File: config.mk
export PLATFORM = asap7
export DESIGN_NAME = muxn_scan_flat
export DESIGN_NICKNAME = d
export VERILOG_FILES = /design/src/rtl/muxn_scan_if.sv /design/src/rtl/muxn_scan.sv /design/src/flat_wrapper.sv
export SDC_FILE = /design/constraint.sdc
export NUM_CORES = 1
export LEC_CHECK = 0
export ABC_AREA = 1
export BUFFER_PORTS_ARGS = -buffer_cell BUFx2_ASAP7_75t_R
export CORE_UTILIZATION = 53
export CORNER = WC
export DETAILED_ROUTE_END_ITERATION = 7
export GPL_ROUTABILITY_DRIVEN = 0
export PLACE_DENSITY = 0.78
export SYNTH_ARGS = -nofsm -noshare
export SYNTH_HDL_FRONTEND = slang
export SYNTH_SLANG_ARGS = --single-unit
File: constraint.sdc
# times in ps, capacitances in fF
create_clock -name CLK -period 445 [get_ports CLK]
set_input_delay 133.5 -clock CLK [delete_from_list [all_inputs] [get_ports CLK]]
set_output_delay 133.5 -clock CLK [all_outputs]
set_load 5 [all_outputs]
File: src/rtl/muxn_scan_if.sv
// Channel/select bundle for the registered N-to-1 scanning multiplexer.
// The master side supplies the channels, select and control; the slave
// side (the mux itself) returns the sampled data, its channel tag and
// the wrap pulse.
interface muxn_scan_if #(
  parameter int N = 8,
  parameter int W = 1
);
  localparam int S = (N > 1) ? $clog2(N) : 1;

  logic [N*W-1:0] x;
  logic [S-1:0]   ss;
  logic           mode;
  logic           en;
  logic [W-1:0]   y;
  logic [S-1:0]   sel_out;
  logic           wrap;

  modport master (
    output x, ss, mode, en,
    input  y, sel_out, wrap
  );

  modport slave (
    input  x, ss, mode, en,
    output y, sel_out, wrap
  );
endinterface

File: src/rtl/muxn_scan.sv
// Registered N-to-1 multiplexer with manual and round-robin scan modes.
// In scan mode each channel is held for DWELL enabled cycles; sel_out
// always names the channel that y was sampled from on the same cycle,
// and wrap pulses for one cycle when the scan steps from N-1 back to 0.
`default_nettype none

module muxn_scan #(
  parameter int N     = 8,
  parameter int W     = 1,
  parameter int DWELL = 4
) (
  input  wire logic   CLK,
  input  wire logic   N_RESET,
  muxn_scan_if.slave  bus
);

  localparam int S  = (N > 1) ? $clog2(N) : 1;
  localparam int CW = (DWELL > 1) ? $clog2(DWELL) : 1;

  localparam logic [S-1:0]  LAST_SEL = S'(N - 1);
  localparam logic [CW-1:0] LAST_CNT = CW'(DWELL - 1);

  logic [S-1:0]  r_sel;
  logic [CW-1:0] r_cnt;
  logic [W-1:0]  r_y;
  logic          r_wrap;

  logic [S-1:0]  w_ssSel;
  logic [S-1:0]  w_selNext;
  logic [CW-1:0] w_cntNext;
  logic          w_wrapNext;
  logic [W-1:0]  w_yNext;
  logic [W-1:0]  w_chan [0:N-1];

  // Unpack the flat channel bus so the data mux can index it by channel.
  for (genvar k = 0; k < N; k++) begin : g_chan
    assign w_chan[k] = bus.x[k*W +: W];
  end

  // A manual select beyond the last channel can only occur when N is not
  // a power of two; such values park on the last channel.
  if ((1 << S) == N) begin : g_pow2
    assign w_ssSel = bus.ss;
  end else begin : g_clamp
    assign w_ssSel = (bus.ss > LAST_SEL) ? LAST_SEL : bus.ss;
  end

  // Next channel, dwell count and wrap flag for an enabled edge.
  always_comb begin
    w_selNext  = r_sel;
    w_cntNext  = r_cnt;
    w_wrapNext = 1'b0;
    if (!bus.mode) begin
      w_selNext = w_ssSel;
      w_cntNext = '0;
    end else if (r_cnt == LAST_CNT) begin
      w_cntNext = '0;
      if (r_sel == LAST_SEL) begin
        w_selNext  = '0;
        w_wrapNext = 1'b1;
      end else begin
        w_selNext = r_sel + 1'b1;
      end
    end else begin
      w_cntNext = r_cnt + 1'b1;
    end
  end

  // Data is taken from the channel being selected this edge, so y and
  // sel_out always describe the same channel.
  assign w_yNext = w_chan[w_selNext];

  // State registers; a disabled edge freezes everything except wrap.
  always_ff @(posedge CLK or negedge N_RESET) begin
    if (!N_RESET) begin
      r_sel  <= '0;
      r_cnt  <= '0;
      r_y    <= '0;
      r_wrap <= 1'b0;
    end else if (bus.en) begin
      r_sel  <= w_selNext;
      r_cnt  <= w_cntNext;
      r_y    <= w_yNext;
      r_wrap <= w_wrapNext;
    end else begin
      r_wrap <= 1'b0;
    end
  end

  assign bus.y       = r_y;
  assign bus.sel_out = r_sel;
  assign bus.wrap    = r_wrap;

endmodule

`default_nettype wire

File: src/flat_wrapper.sv
// flat-port wrapper written by rule: the top's interface ports become plain ports
module muxn_scan_flat 
#(
  parameter int N     = 8,
  parameter int W     = 1,
  parameter int DWELL = 4
)
  (CLK, N_RESET, bus_x, bus_ss, bus_mode, bus_en, bus_y, bus_sel_out, bus_wrap);
  muxn_scan_if #(.N(N), .W(W)) bus_i ();
  input  wire logic CLK;
  input  wire logic N_RESET;
  input wire logic [$bits(bus_i.x)-1:0] bus_x;
  input wire logic [$bits(bus_i.ss)-1:0] bus_ss;
  input wire logic [$bits(bus_i.mode)-1:0] bus_mode;
  input wire logic [$bits(bus_i.en)-1:0] bus_en;
  output wire logic [$bits(bus_i.y)-1:0] bus_y;
  output wire logic [$bits(bus_i.sel_out)-1:0] bus_sel_out;
  output wire logic [$bits(bus_i.wrap)-1:0] bus_wrap;
  assign bus_i.x = bus_x;
  assign bus_i.ss = bus_ss;
  assign bus_i.mode = bus_mode;
  assign bus_i.en = bus_en;
  assign bus_y = bus_i.y;
  assign bus_sel_out = bus_i.sel_out;
  assign bus_wrap = bus_i.wrap;
  muxn_scan #(.N(N), .W(W), .DWELL(DWELL)) u_core (.CLK(CLK), .N_RESET(N_RESET), .bus(bus_i));
endmodule
Yosys cells after proc, flatten, opt, wreduce, memory -nomap -nowiden
Index checks and enable logic that the tools add are counted.

Flip-flop bits (word level): 7. Latch bits: 0. Bits in read-only memories: 0. Input bits: 15. Word-level logic and storage cells: 22. Output and inout bits: 5. Memories kept: 0. Bits in writable memories: 0.

Multiplexer cells: 12. Reductions and logical operators: 0. Add/sub/neg operators: 2. Divide/modulo/power cells: 0. Eq/ne operators: 2. Bitwise logic cells: 1. $mul: 0. Magnitude comparators: 1. Shift operators: 0.

Operators by type and width (number): $mux 3 (3); $mux 1 (6); $ge 4x4->1 const B (1); $mux 2 (2); $not 3->4 (1); $add 3x1->3 const B (1); $bmux 1 s3 (1); $eq 3x3->1 const B (1); $add 2x1->2 const B (1); $eq 2x2->1 const B (1).

Logic depth before layout (Yosys ltp)
Gate-level depths: netlist of the first run.

Depth after elaboration: 8. Mapped depth: 8. Mapped depth without buffers: 7.

Least setup slack after synthesis of the first run
No wires, ideal clock.

Path kind: reg-to-reg. Start: register u_core.r_sel[0], in the netlist u_core.bus.sel_out[0]. End: register u_core.r_y, in the netlist u_core.bus.y. Stages on the path, launching flop included: 8. Library setup time: 38.2 ps. Data required time: 406.8 ps. Arrival time: 342.7 ps. Path slack: 64.1 ps. Clock period less this slack: 380.9 ps. Path buffers: 0. Cells stage by stage: DFFASRHQNx1 > INVx4 > AOI21x1 > AOI21x1 > NAND2x1 > AOI21x1 > OAI21x1 > NAND3x2.

Cells in the longest elaborated chain, start to end: 8. Elaborated cells on any way between the ends: 9. Those cells by class: 1 x add/sub; 1 x eq/ne; 6 x mux; 1 x bitwise.

RTL lines: start, declared (RTL line muxn_scan.sv:23) `logic [S-1:0] r_sel;`; start signal, assigned (RTL line muxn_scan.sv:81) `r_sel <= w_selNext;`; $add 3x1->3 / $eq 3x3->1 (equally long branches) (RTL line muxn_scan.sv:62, muxn_scan.sv:58); $mux 3 (RTL line muxn_scan.sv:58) `if (r_sel == LAST_SEL) begin`; $mux 3 (*) (RTL line muxn_scan.sv:56) `end else if (r_cnt == LAST_CNT) begin`; $mux 3 (*) (RTL line muxn_scan.sv:53) `if (!bus.mode) begin`; $not 3->4 (implied by the code) (*) (RTL line muxn_scan.sv:71) `assign w_yNext = w_chan[w_selNext];`; $bmux 1 s3 (*) (RTL line muxn_scan.sv:71); $mux 1 (implied by the code) (*) (2 in a row) (RTL line muxn_scan.sv:71); end signal, assigned (RTL line muxn_scan.sv:83) `r_y <= w_yNext;`; end, declared (RTL line muxn_scan.sv:25) `logic [W-1:0] r_y;`.

Every way passes the cells marked *; elsewhere a longest branch is shown, timed or not. The select of a mux whose other input is x is not followed. A chain may end at the register's enable or synchronous reset.

Worst setup path after layout of the first run
Start: register u_core.r_sel[0], in the netlist u_core.bus.sel_out[0]. End: output bus_sel_out[0].

RTL lines: end, declared (RTL line flat_wrapper.sv:17) `output wire logic [$bits(bus_i.sel_out)-1:0] bus_sel_out;`.

No word-level cell between the ends.

==> flow_metrics.env, run 1 <==
export IMPL_dr_pass1_iters=3
export IMPL_cts_clk_slew_worst_paths_ps=23
export IMPL_min_period_ps=415
export IMPL_fin_hold_ws_ps=74.5
export IMPL_grt_start_max_net_pins=8
export IMPL_cap_viol_max_count=0
export IMPL_cts_buffer_depth=2
export IMPL_finalHoldViolations=0
export IMPL_dp_hpwl_um=152
export IMPL_cts_setup_buffers=0
export IMPL_worstPathArrival_ps=282
export IMPL_synth_cell_type_count=21
export IMPL_tns_ps=0
export IMPL_io_pins=20
export IMPL_synthToLayoutAreaGrowth_pct=22.4
export IMPL_finalCritPeriodShare=0.933
export IMPL_cts_max_level=1
export IMPL_cp_cell_sequence="INVx4, BUFx2"
export IMPL_syn_area_um2=10.2
export IMPL_grt_overflow=0
export IMPL_dieArea_um2=40.8
export IMPL_drc=0
export IMPL_fillers=109
export IMPL_grtUsageTotal=0.0583
export IMPL_layout_setup_ws_ps=29.7
export IMPL_die_x_um=6.39
export IMPL_grt_pass1_vias=815
export IMPL_finalPower_w=0.0000616
export IMPL_numCtsBuffers=3
export IMPL_avgViaCountPerCell=5.43
export IMPL_dieHeight_um=6.39
export IMPL_final_net_count=121
export IMPL_core_area_um2=17.5
export IMPL_hold_buffers=0
export IMPL_fmax_mhz=2410
export IMPL_cts_tree="built"
export IMPL_diodes=0
export IMPL_clock_skew_ps=3.29
export IMPL_status="finished clean"
export IMPL_ys_ff_latch=7
export IMPL_post_drt_wl_per_cell_um=1.28
export IMPL_netlist_instances=77
export IMPL_hold_path_class="input port to asynchronous set/reset pin"
export IMPL_synth_seq_area_share=0.260
export IMPL_rows=15
export IMPL_clk_latency_ps=55
export IMPL_power_leakage_nw=112
export IMPL_yosys_warnings=1
export IMPL_worstPathMaxFanout=6
export IMPL_cp_end_kind="output pin"
export IMPL_path_class="flop to output pin"
export IMPL_start_kind="flop"
export IMPL_pre_cts_slack_ps=30.7
export IMPL_worstPathRequired_ps=312
export IMPL_slowest_delay_ps=137
export IMPL_r2r_setup_slack_ps=56
export IMPL_drive_gt1_frac=0.352
export IMPL_worst_path_max_delay_cell="DFFASRHQNx1"
export IMPL_grt_pass1_wl_um=306
export IMPL_irDropWorstVdd_mv=2.09
export IMPL_port_buffers=19
export IMPL_route_vias_total=733
export IMPL_antenna_left=0
export IMPL_slew_headroom=0.606
export IMPL_initial_utilization=0.584
export IMPL_drt_wl_total_um=173
export IMPL_syn_area_per_cell_um2=0.133
export IMPL_cts_sinks=7
export IMPL_cts_root_buf="BUFx2"
export IMPL_power_density_nw_per_um2=4930
export IMPL_cts_resized=0
export IMPL_finalSetupViolations=0
export IMPL_fin_util=0.715
export IMPL_worst_slew_pin_slew_ps=126
export IMPL_rsz0062_at_grt="false"
export IMPL_slew_viol_final=0
export IMPL_drt_iter0_drc=4
[final timing paths]
| check | from | to | depth (start not counted) |
|---|---|---|---|
| max | u_core.bus.sel_out[0] | bus_sel_out[0] | 2 |
| min | N_RESET | u_core.bus.y | 1 |
| max reg2reg | u_core.r_cnt[0] | u_core.bus.y | 7 |
| min reg2reg | u_core.bus.y | u_core.bus.y | 3 |
| max in group asynchronous | N_RESET | u_core.bus.wrap | 1 |
| min in group CLK | u_core.bus.y | u_core.bus.y | 3 |
[synth_stat cells]
| cell type | instances | area (um^2) |
|---|---|---|
| AND2x2 | 3 | 0.262 |
| AND2x4 | 1 | 0.146 |
| AO21x1 | 3 | 0.262 |
| AOI21x1 | 14 | 1.63 |
| BUFx12f | 2 | 0.525 |
| BUFx6f | 1 | 0.146 |
| DFFASRHQNx1 | 7 | 2.65 |
| INVx1 | 8 | 0.350 |
| INVx2 | 2 | 0.117 |
| INVx4 | 1 | 0.0875 |
| INVx8 | 1 | 0.146 |
| NAND2x1 | 9 | 0.787 |
| NAND3x1 | 1 | 0.160 |
| NAND3x2 | 1 | 0.292 |
| NOR2x1 | 6 | 0.525 |
| NOR2x2 | 1 | 0.146 |
| NOR3x2 | 1 | 0.292 |
| OA21x2 | 1 | 0.102 |
| OAI21x1 | 12 | 1.40 |
| OAI22x1 | 1 | 0.146 |
| TIEHIx1 | 1 | 0.0437 |
[critical path: cells and delay by family, from the launching register on]
kind	cells	cell delay (ps)
flip-flops	1	137
buffers and inverters	2	89
[routing by layer]
metal  routed length (um)  global-route usage  up-vias
M7                      0                   0        -
M6                      0                   0        0
M3                     88               0.123       36
M2                     60               0.107      390
M1                      -                   -      296
M5                     12              0.0240        0
M4                     12              0.0306       11
[power by group]
group,switching [W],internal [W]
Sequential,0.00000522,0.0000149
Combinational,0.0000182,0.0000108
Clock,0.00000533,0.00000702
Total,0.0000288,0.0000328
[stage by stage]
stage	instance area (um^2)	cells
finish	12.5	135
global route	12.5	135
CTS	12.5	135
detailed placement	12.2	131
global placement	12.2	131
floorplan	10.5	83
[area by class of cell]
cell class / instances / area, um^2 / area share
clock buffers: 4 / 0.292 / 0.0233
well taps: 30 / 0.875 / 0.0699
flip-flops and latches: 7 / 2.65 / 0.212
multi-input cells: 54 / 6.15 / 0.492
tie cells: 7 / 0.306 / 0.0245
inverters: 12 / 0.700 / 0.0559
repair buffers: 21 / 1.53 / 0.122
[placed cells by master (no fill, tap or decap)]
master,synthesis,final
AOI21x1,14,14
NAND3x2,1,1
INVx8,1,1
NAND3x1,1,1
DFFASRHQNx1,7,7
AND2x4,1,1
INVx2,2,2
TIEHIx1,1,7
OA21x2,1,1
NOR3x2,1,1
NOR2x1,6,6
NOR2x2,1,1
OAI22x1,1,1
AO21x1,3,3
INVx1,8,8
OAI21x1,12,12
INVx4,1,1
NAND2x1,9,9
BUFx2,0,25
AND2x2,3,3
[registers in the layout, summed over array words and instances, names as in the netlist]
register and flops:
u_core.bus.sel_out 3, u_core.r_cnt 2, u_core.bus.wrap 1, u_core.bus.y 1
[logic make-up (layout without fill, tap and decap cells)]
| kind of cell | count (synthesis) | in the layout | synth area share |
|---|---|---|---|
| AO/OA/AOI/OAI | 31 | 31 | 0.347 |
| flip-flops | 7 | 7 | 0.260 |
| AND/OR/NAND/NOR | 23 | 23 | 0.255 |
| buffers and inverters | 15 | 37 | 0.134 |
| other | 1 | 7 | 0.00428 |
Note: power is estimated with default switching activity, not from simulation.
==> run 2, diff against run 1 <==
--- a/config.mk
+++ b/config.mk
@@ -5,13 +5,15 @@
 export SDC_FILE = /design/constraint.sdc
 export NUM_CORES = 1
 export LEC_CHECK = 0
-export ABC_AREA = 1
 export BUFFER_PORTS_ARGS = -buffer_cell BUFx2_ASAP7_75t_R
-export CORE_UTILIZATION = 53
+export CORE_AREA = 1 1 5.1 5.3
 export CORNER = WC
 export DETAILED_ROUTE_END_ITERATION = 7
+export DIE_AREA = 0 0 6.1 6.3
 export GPL_ROUTABILITY_DRIVEN = 0
-export PLACE_DENSITY = 0.78
+export PLACE_DENSITY = 0.71
+export SKIP_LAST_GASP = 1
+export SLEW_MARGIN = 20
 export SYNTH_ARGS = -nofsm -noshare
 export SYNTH_HDL_FRONTEND = slang
 export SYNTH_SLANG_ARGS = --single-unit
==> run 2 against run 1 <==
Effect of this change: sequential power decreased by 23%; critical path depth up 4; sequential share of layout area increased by 4.8 points; die area decreased by 5.9%; via count fell by 17%; routed wire length fell by 20%; global-route usage down 0.72 points; power down 24%; final cell count is 14% lower; clock skew about the same; largest cell class unchanged.
==> flow_metrics.env, run 2 <==
export IMPL_slew_headroom=0.768
export IMPL_dieHeight_um=6.30
export IMPL_synth_cell_type_count=20
export IMPL_placed_area_um2=9.90
export IMPL_syn_area_um2=7.31
export IMPL_worst_path_max_delay_cell="DFFASRHQNx1"
export IMPL_grt_start_max_net_pins=10
export IMPL_cp_cell_sequence="OR3x1, AND3x1, NOR2x1, AOI211x1, AOI211x1, OA31x2"
export IMPL_netlist_top_cells_count="INVx1 (11), OA21x2 (8), DFFASRHQNx1 (7)"
export IMPL_async_flop_share=1.00
export IMPL_port_buffers=19
export IMPL_dp_hpwl_um=121
export IMPL_yosys_warnings=1
export IMPL_largest_register_ff_count=3
export IMPL_slowest_delay_ps=114
export IMPL_mostFrequentLayoutCells="BUFx2 (25), INVx1 (11), OA21x2 (8), DFFASRHQNx1 (7), TIEHIx1 (7)"
export IMPL_worst_slew_pin_slew_ps=74.1
export IMPL_path_class="flop to flop"
export IMPL_numCtsBuffers=3
export IMPL_finalHoldViolations=0
export IMPL_fmax_mhz=2400
export IMPL_finalSetupViolations=0
export IMPL_grt_overflow=0
export IMPL_hold_path_class="input port to asynchronous set/reset pin"
export IMPL_cts_clk_slew_worst_paths_ps=25
export IMPL_cpMostUsedCell="AOI211x1"
export IMPL_die_x_um=6.10
export IMPL_hold_buffers=0
export IMPL_rows=15
export IMPL_yosysMostFrequentCell="INVx1"
export IMPL_cap_viol_max_count=0
export IMPL_design_area_um2=10.2
export IMPL_worstPathArrival_ps=446
export IMPL_crit_family="simple AND/OR/NAND/NOR gates"
export IMPL_cts_root_buf="BUFx2"
export IMPL_clk_latency_ps=55
export IMPL_drt_wl_total_um=139
export IMPL_diodes=0
export IMPL_synth_area_top_cells="DFFASRHQNx1 (36%), OA21x2 (11%), AOI211x1 (9.6%), INVx1 (6.6%), NAND2x1 (6.0%)"
export IMPL_drc=0
export IMPL_avgViaCountPerCell=5.25
export IMPL_worstPathMaxFanout=6
export IMPL_cts_sinks=7
export IMPL_start_kind="flop"
export IMPL_synth_top_area_frac=0.363
export IMPL_slew_viol_final=0
export IMPL_netlist_instances=56
export IMPL_final_net_count=102
export IMPL_status="finished clean"
export IMPL_crit_buf_inv=0
export IMPL_cts_tree="built"
export IMPL_dr_pass1_iters=2
export IMPL_power_leakage_nw=86.9
export IMPL_cts_max_level=1
export IMPL_grt_pass1_vias=608
export IMPL_power_density_nw_per_um2=4570
export IMPL_rsz0062_at_grt="false"
export IMPL_syn_area_per_cell_um2=0.130
export IMPL_grtUsageTotal=0.0511
export IMPL_min_period_ps=416
export IMPL_synthToLayoutAreaGrowth_pct=39.5
export IMPL_antenna_left=0
export IMPL_io_pins=20
export IMPL_finalCritPeriodShare=0.935
export IMPL_ys_flop_type="DFFASRHQNx1"
export IMPL_irDropWorstVdd_mv=1.45
export IMPL_final_common_cell="BUFx2"
export IMPL_initial_utilization=0.445
export IMPL_core_area_um2=16.4
export IMPL_drive_gt1_frac=0.442
export IMPL_dieArea_um2=38.4
export IMPL_clock_skew_ps=3.30
export IMPL_finalPower_w=0.0000466
export IMPL_synth_seq_area_share=0.363
export IMPL_tns_ps=0
export IMPL_yosys_area_top_type="DFFASRHQNx1"
export IMPL_worstPathRequired_ps=474
export IMPL_cts_setup_buffers=0
export IMPL_cts_resized=0
export IMPL_post_drt_wl_per_cell_um=1.20
export IMPL_route_vias_total=609
export IMPL_grt_pass1_wl_um=245
export IMPL_drt_iter0_drc=1
export IMPL_cp_end_kind="flop"
export IMPL_cts_buffer_depth=2
export IMPL_ys_ff_latch=7
## run 2: worst paths after layout
kind,start,to,slack (ps),cells after the start
worst max-delay path,u_core.bus.sel_out[0],u_core.bus.y,29,6
worst min register to register,u_core.bus.y,u_core.bus.y,116,2
min in group CLK,u_core.bus.y,u_core.bus.y,116,2
max in group asynchronous,N_RESET,u_core.bus.sel_out[1],354,1
worst min-delay path,N_RESET,u_core.bus.y,73,1
worst max register to register,u_core.bus.sel_out[0],u_core.bus.y,29,6
## run 2: through the flow
step	setup slack (ps)	hold slack (ps)	std cells	utilization
finish	28.9	73.3	116	0.621
global route	12.7	72.7	116	0.621
CTS	29.0	74.0	116	0.621
detailed placement	2.68	115	112	0.604
global placement	7.35	116	112	0.604
floorplan	44.0	105	62	-
## run 2: cells by family after synthesis
family                    synth area share
AOI/OAI and AO/OA                    0.341
and+or+nand+nor                      0.190
xor gates and xnor gates            0.0240
DFF                                  0.363
other                              0.00599
buffers and inverters               0.0758
## run 2: final cells by class
class / count / area [um^2]
Inverter: 11 / 0.481
Tap cell: 30 / 0.875
Tie cell: 7 / 0.306
Clock buffer: 4 / 0.292
Multi-Input combinational cell: 36 / 4.05
Sequential cell: 7 / 2.65
Timing Repair Buffer: 21 / 1.53
Fill cell: 84 / 6.21
## run 2: where the power goes
part	leakage, nW	total, W	switching, W	internal, W
registers	16.5	0.0000155	0.00000165	0.0000138
clock network	3.77	0.0000127	0.00000567	0.00000704
logic	66.6	0.0000184	0.0000101	0.00000823
## run 2: per-layer routing
| layer | GRT usage | wire [um] | vias to the layer above |
|---|---|---|---|
| M5 | 0.0283 | 12 | 0 |
| M1 | - | - | 241 |
| M2 | 0.104 | 47 | 307 |
| M6 | 0 | 0 | 0 |
| M7 | 0 | 0 | - |
| M3 | 0.0944 | 66 | 43 |
| M4 | 0.0264 | 12 | 18 |
## run 2: worst register-to-register path: cells and delay by family, from the launching register on
kind | cells | stage delay [ps]
AO/OA/AOI/OAI | 3 | 119
AND/OR/NAND/NOR | 3 | 158
flip-flops | 1 | 114
==> run 3, diff against run 2 <==
--- a/config.mk
+++ b/config.mk
@@ -5,13 +5,14 @@
 export SDC_FILE = /design/constraint.sdc
 export NUM_CORES = 1
 export LEC_CHECK = 0
-export BUFFER_PORTS_ARGS = -buffer_cell BUFx2_ASAP7_75t_R
-export CORE_AREA = 1 1 5.1 5.3
+export BUFFER_PORTS_ARGS = -buffer_cell BUFx4_ASAP7_75t_R
+export CELL_PAD_IN_SITES_DETAIL_PLACEMENT = 2
+export CELL_PAD_IN_SITES_GLOBAL_PLACEMENT = 2
+export CORE_UTILIZATION = 30
 export CORNER = WC
 export DETAILED_ROUTE_END_ITERATION = 7
-export DIE_AREA = 0 0 6.1 6.3
 export GPL_ROUTABILITY_DRIVEN = 0
-export PLACE_DENSITY = 0.71
+export PLACE_DENSITY = 0.76
 export SKIP_LAST_GASP = 1
 export SLEW_MARGIN = 20
 export SYNTH_ARGS = -nofsm -noshare
==> run 3 against run 2 <==
Effect of this change: power up 5.1%; sequential share of layout area down 1.9 points; clock skew grew 1.2 ps; largest cell class unchanged; clock power hardly changed; critical path type unchanged; count of clock-buffer cells in the layout unchanged.
==> flow_metrics.env, run 3 (synthesized netlist as in run 2, its figures left out) <==
export IMPL_status="finished clean"
export IMPL_path_class="flop to flop"
export IMPL_cts_max_level=1
export IMPL_io_pins=20
export IMPL_dr_pass1_iters=2
export IMPL_grt_overflow=0
export IMPL_fillers=146
export IMPL_slowest_delay_ps=113
export IMPL_pre_cts_slack_ps=8.13
export IMPL_cts_sinks=7
export IMPL_p_int_w=0.0000311
export IMPL_cp_end_kind="flop"
export IMPL_min_period_ps=413
export IMPL_cts_clk_slew_worst_paths_ps=26
export IMPL_slew_headroom=0.785
export IMPL_irDropWorstVdd_mv=1.56
export IMPL_core_area_um2=22.3
export IMPL_clk_latency_ps=55
export IMPL_antenna_left=0
export IMPL_pwr_share_clk=0.259
export IMPL_worstPathArrival_ps=441
export IMPL_avgViaCountPerCell=4.94
export IMPL_largest_register_ff_count=3
export IMPL_die_x_um=6.93
export IMPL_worstPathRequired_ps=473
export IMPL_initial_utilization=0.327
export IMPL_cts_resized=0
export IMPL_p_seq_frac=0.317
export IMPL_p_comb_frac=0.424
export IMPL_swShare=0.362
export IMPL_final_common_cell="BUFx4"
export IMPL_numCtsBuffers=3
export IMPL_worst_path_max_delay_cell="DFFASRHQNx1"
export IMPL_hold_path_class="input port to asynchronous set/reset pin"
export IMPL_layout_setup_ws_ps=31.8
export IMPL_tns_ps=0
export IMPL_grt_pass1_wl_um=295
export IMPL_finalCritPeriodShare=0.929
export IMPL_cts_root_buf="BUFx2"
export IMPL_port_buffers=19
export IMPL_worstPathMaxFanout=6
export IMPL_grtUsageTotal=0.0490
export IMPL_rsz0062_at_grt="false"
export IMPL_final_net_count=104
export IMPL_finalHoldViolations=0
export IMPL_drive_gt1_frac=0.455
export IMPL_cap_viol_max_count=0
export IMPL_crit_family="simple AND/OR/NAND/NOR gates"
export IMPL_grt_pass1_vias=675
export IMPL_drt_wl_total_um=178
export IMPL_drc=0
export IMPL_dieArea_um2=48.1
export IMPL_crit_buf_inv=0
export IMPL_post_drt_wl_per_cell_um=1.46
export IMPL_cts_tree="built"
export IMPL_grt_start_max_net_pins=10
export IMPL_p_switching_w=0.0000177
export IMPL_start_kind="flop"
export IMPL_synthToLayoutAreaGrowth_pct=50.7
export IMPL_cts_buffer_depth=2
export IMPL_fmax_mhz=2420
export IMPL_route_vias_total=603
export IMPL_worst_slew_pin_slew_ps=68.8
export IMPL_power_leakage_nw=103
export IMPL_power_density_nw_per_um2=4450
export IMPL_hold_buffers=0
export IMPL_design_area_um2=11.0
export IMPL_cts_setup_buffers=0
export IMPL_mostFrequentLayoutCells="BUFx4 (19), INVx1 (11), OA21x2 (8), BUFx2 (8)"
export IMPL_drt_iter0_drc=19
export IMPL_clock_skew_ps=4.45
export IMPL_finalSetupViolations=0
export IMPL_slew_viol_final=0
export IMPL_cpMostUsedCell="AOI211x1"
export IMPL_cp_cell_sequence="OR3x1, AND3x1, NOR2x1, AOI211x1, AOI211x1, OA31x2"
export IMPL_placed_area_um2=10.7
export IMPL_rows=17
export IMPL_diodes=0
export IMPL_dp_hpwl_um=157
export IMPL_dieHeight_um=6.93
[run 3: worst paths after layout]
kind	start	end	slack, ps	cells past startpoint
setup / recovery	u_core.r_cnt[0]	u_core.bus.y	32	6
hold / removal	N_RESET	u_core.bus.y	76	1
setup reg to reg	u_core.r_cnt[0]	u_core.bus.y	32	6
hold reg to reg	u_core.bus.y	u_core.bus.y	117	2
max in group asynchronous	N_RESET	u_core.bus.sel_out[1]	352	1
min in group CLK	u_core.bus.y	u_core.bus.y	117	2
[run 3: metal layers]
metal	up-vias	global-route usage	wire, um
M6	0	0	0
M3	25	0.0988	90
M2	317	0.0992	66
M1	246	-	-
M4	15	0.0172	12
M5	0	0.0236	9
M7	-	0	0
[run 3: stage by stage]
step	hold slack (ps)	std cells	total power, W	utilization
2_1_floorplan	105	62	0.0000291	-
3_3_place_gp	116	118	0.0000365	0.480
3_5_place_dp	117	118	0.0000368	0.480
4_1_cts	75.4	122	0.0000496	0.493
5_1_grt	73.4	122	0.0000513	0.493
6_report	76.0	122	0.0000490	0.493
[run 3: layout make-up]
class | instances | area, um^2 | area share
Multi-Input combinational cell | 36 | 4.05 | 0.368
Sequential cell | 7 | 2.65 | 0.241
Timing Repair Buffer | 23 | 2.23 | 0.203
Tap cell | 34 | 0.991 | 0.0901
Inverter | 11 | 0.481 | 0.0437
Tie cell | 7 | 0.306 | 0.0278
Clock buffer | 4 | 0.292 | 0.0265
[run 3: power groups by stage]
stage / combinational [W] / clock [W] / sequential [W]
2_1_floorplan: 0.0000132 / 0 / 0.0000159
3_3_place_gp: 0.0000208 / 0 / 0.0000157
3_5_place_dp: 0.0000210 / 0 / 0.0000158
4_1_cts: 0.0000211 / 0.0000130 / 0.0000155
5_1_grt: 0.0000219 / 0.0000137 / 0.0000157
6_report: 0.0000208 / 0.0000127 / 0.0000155
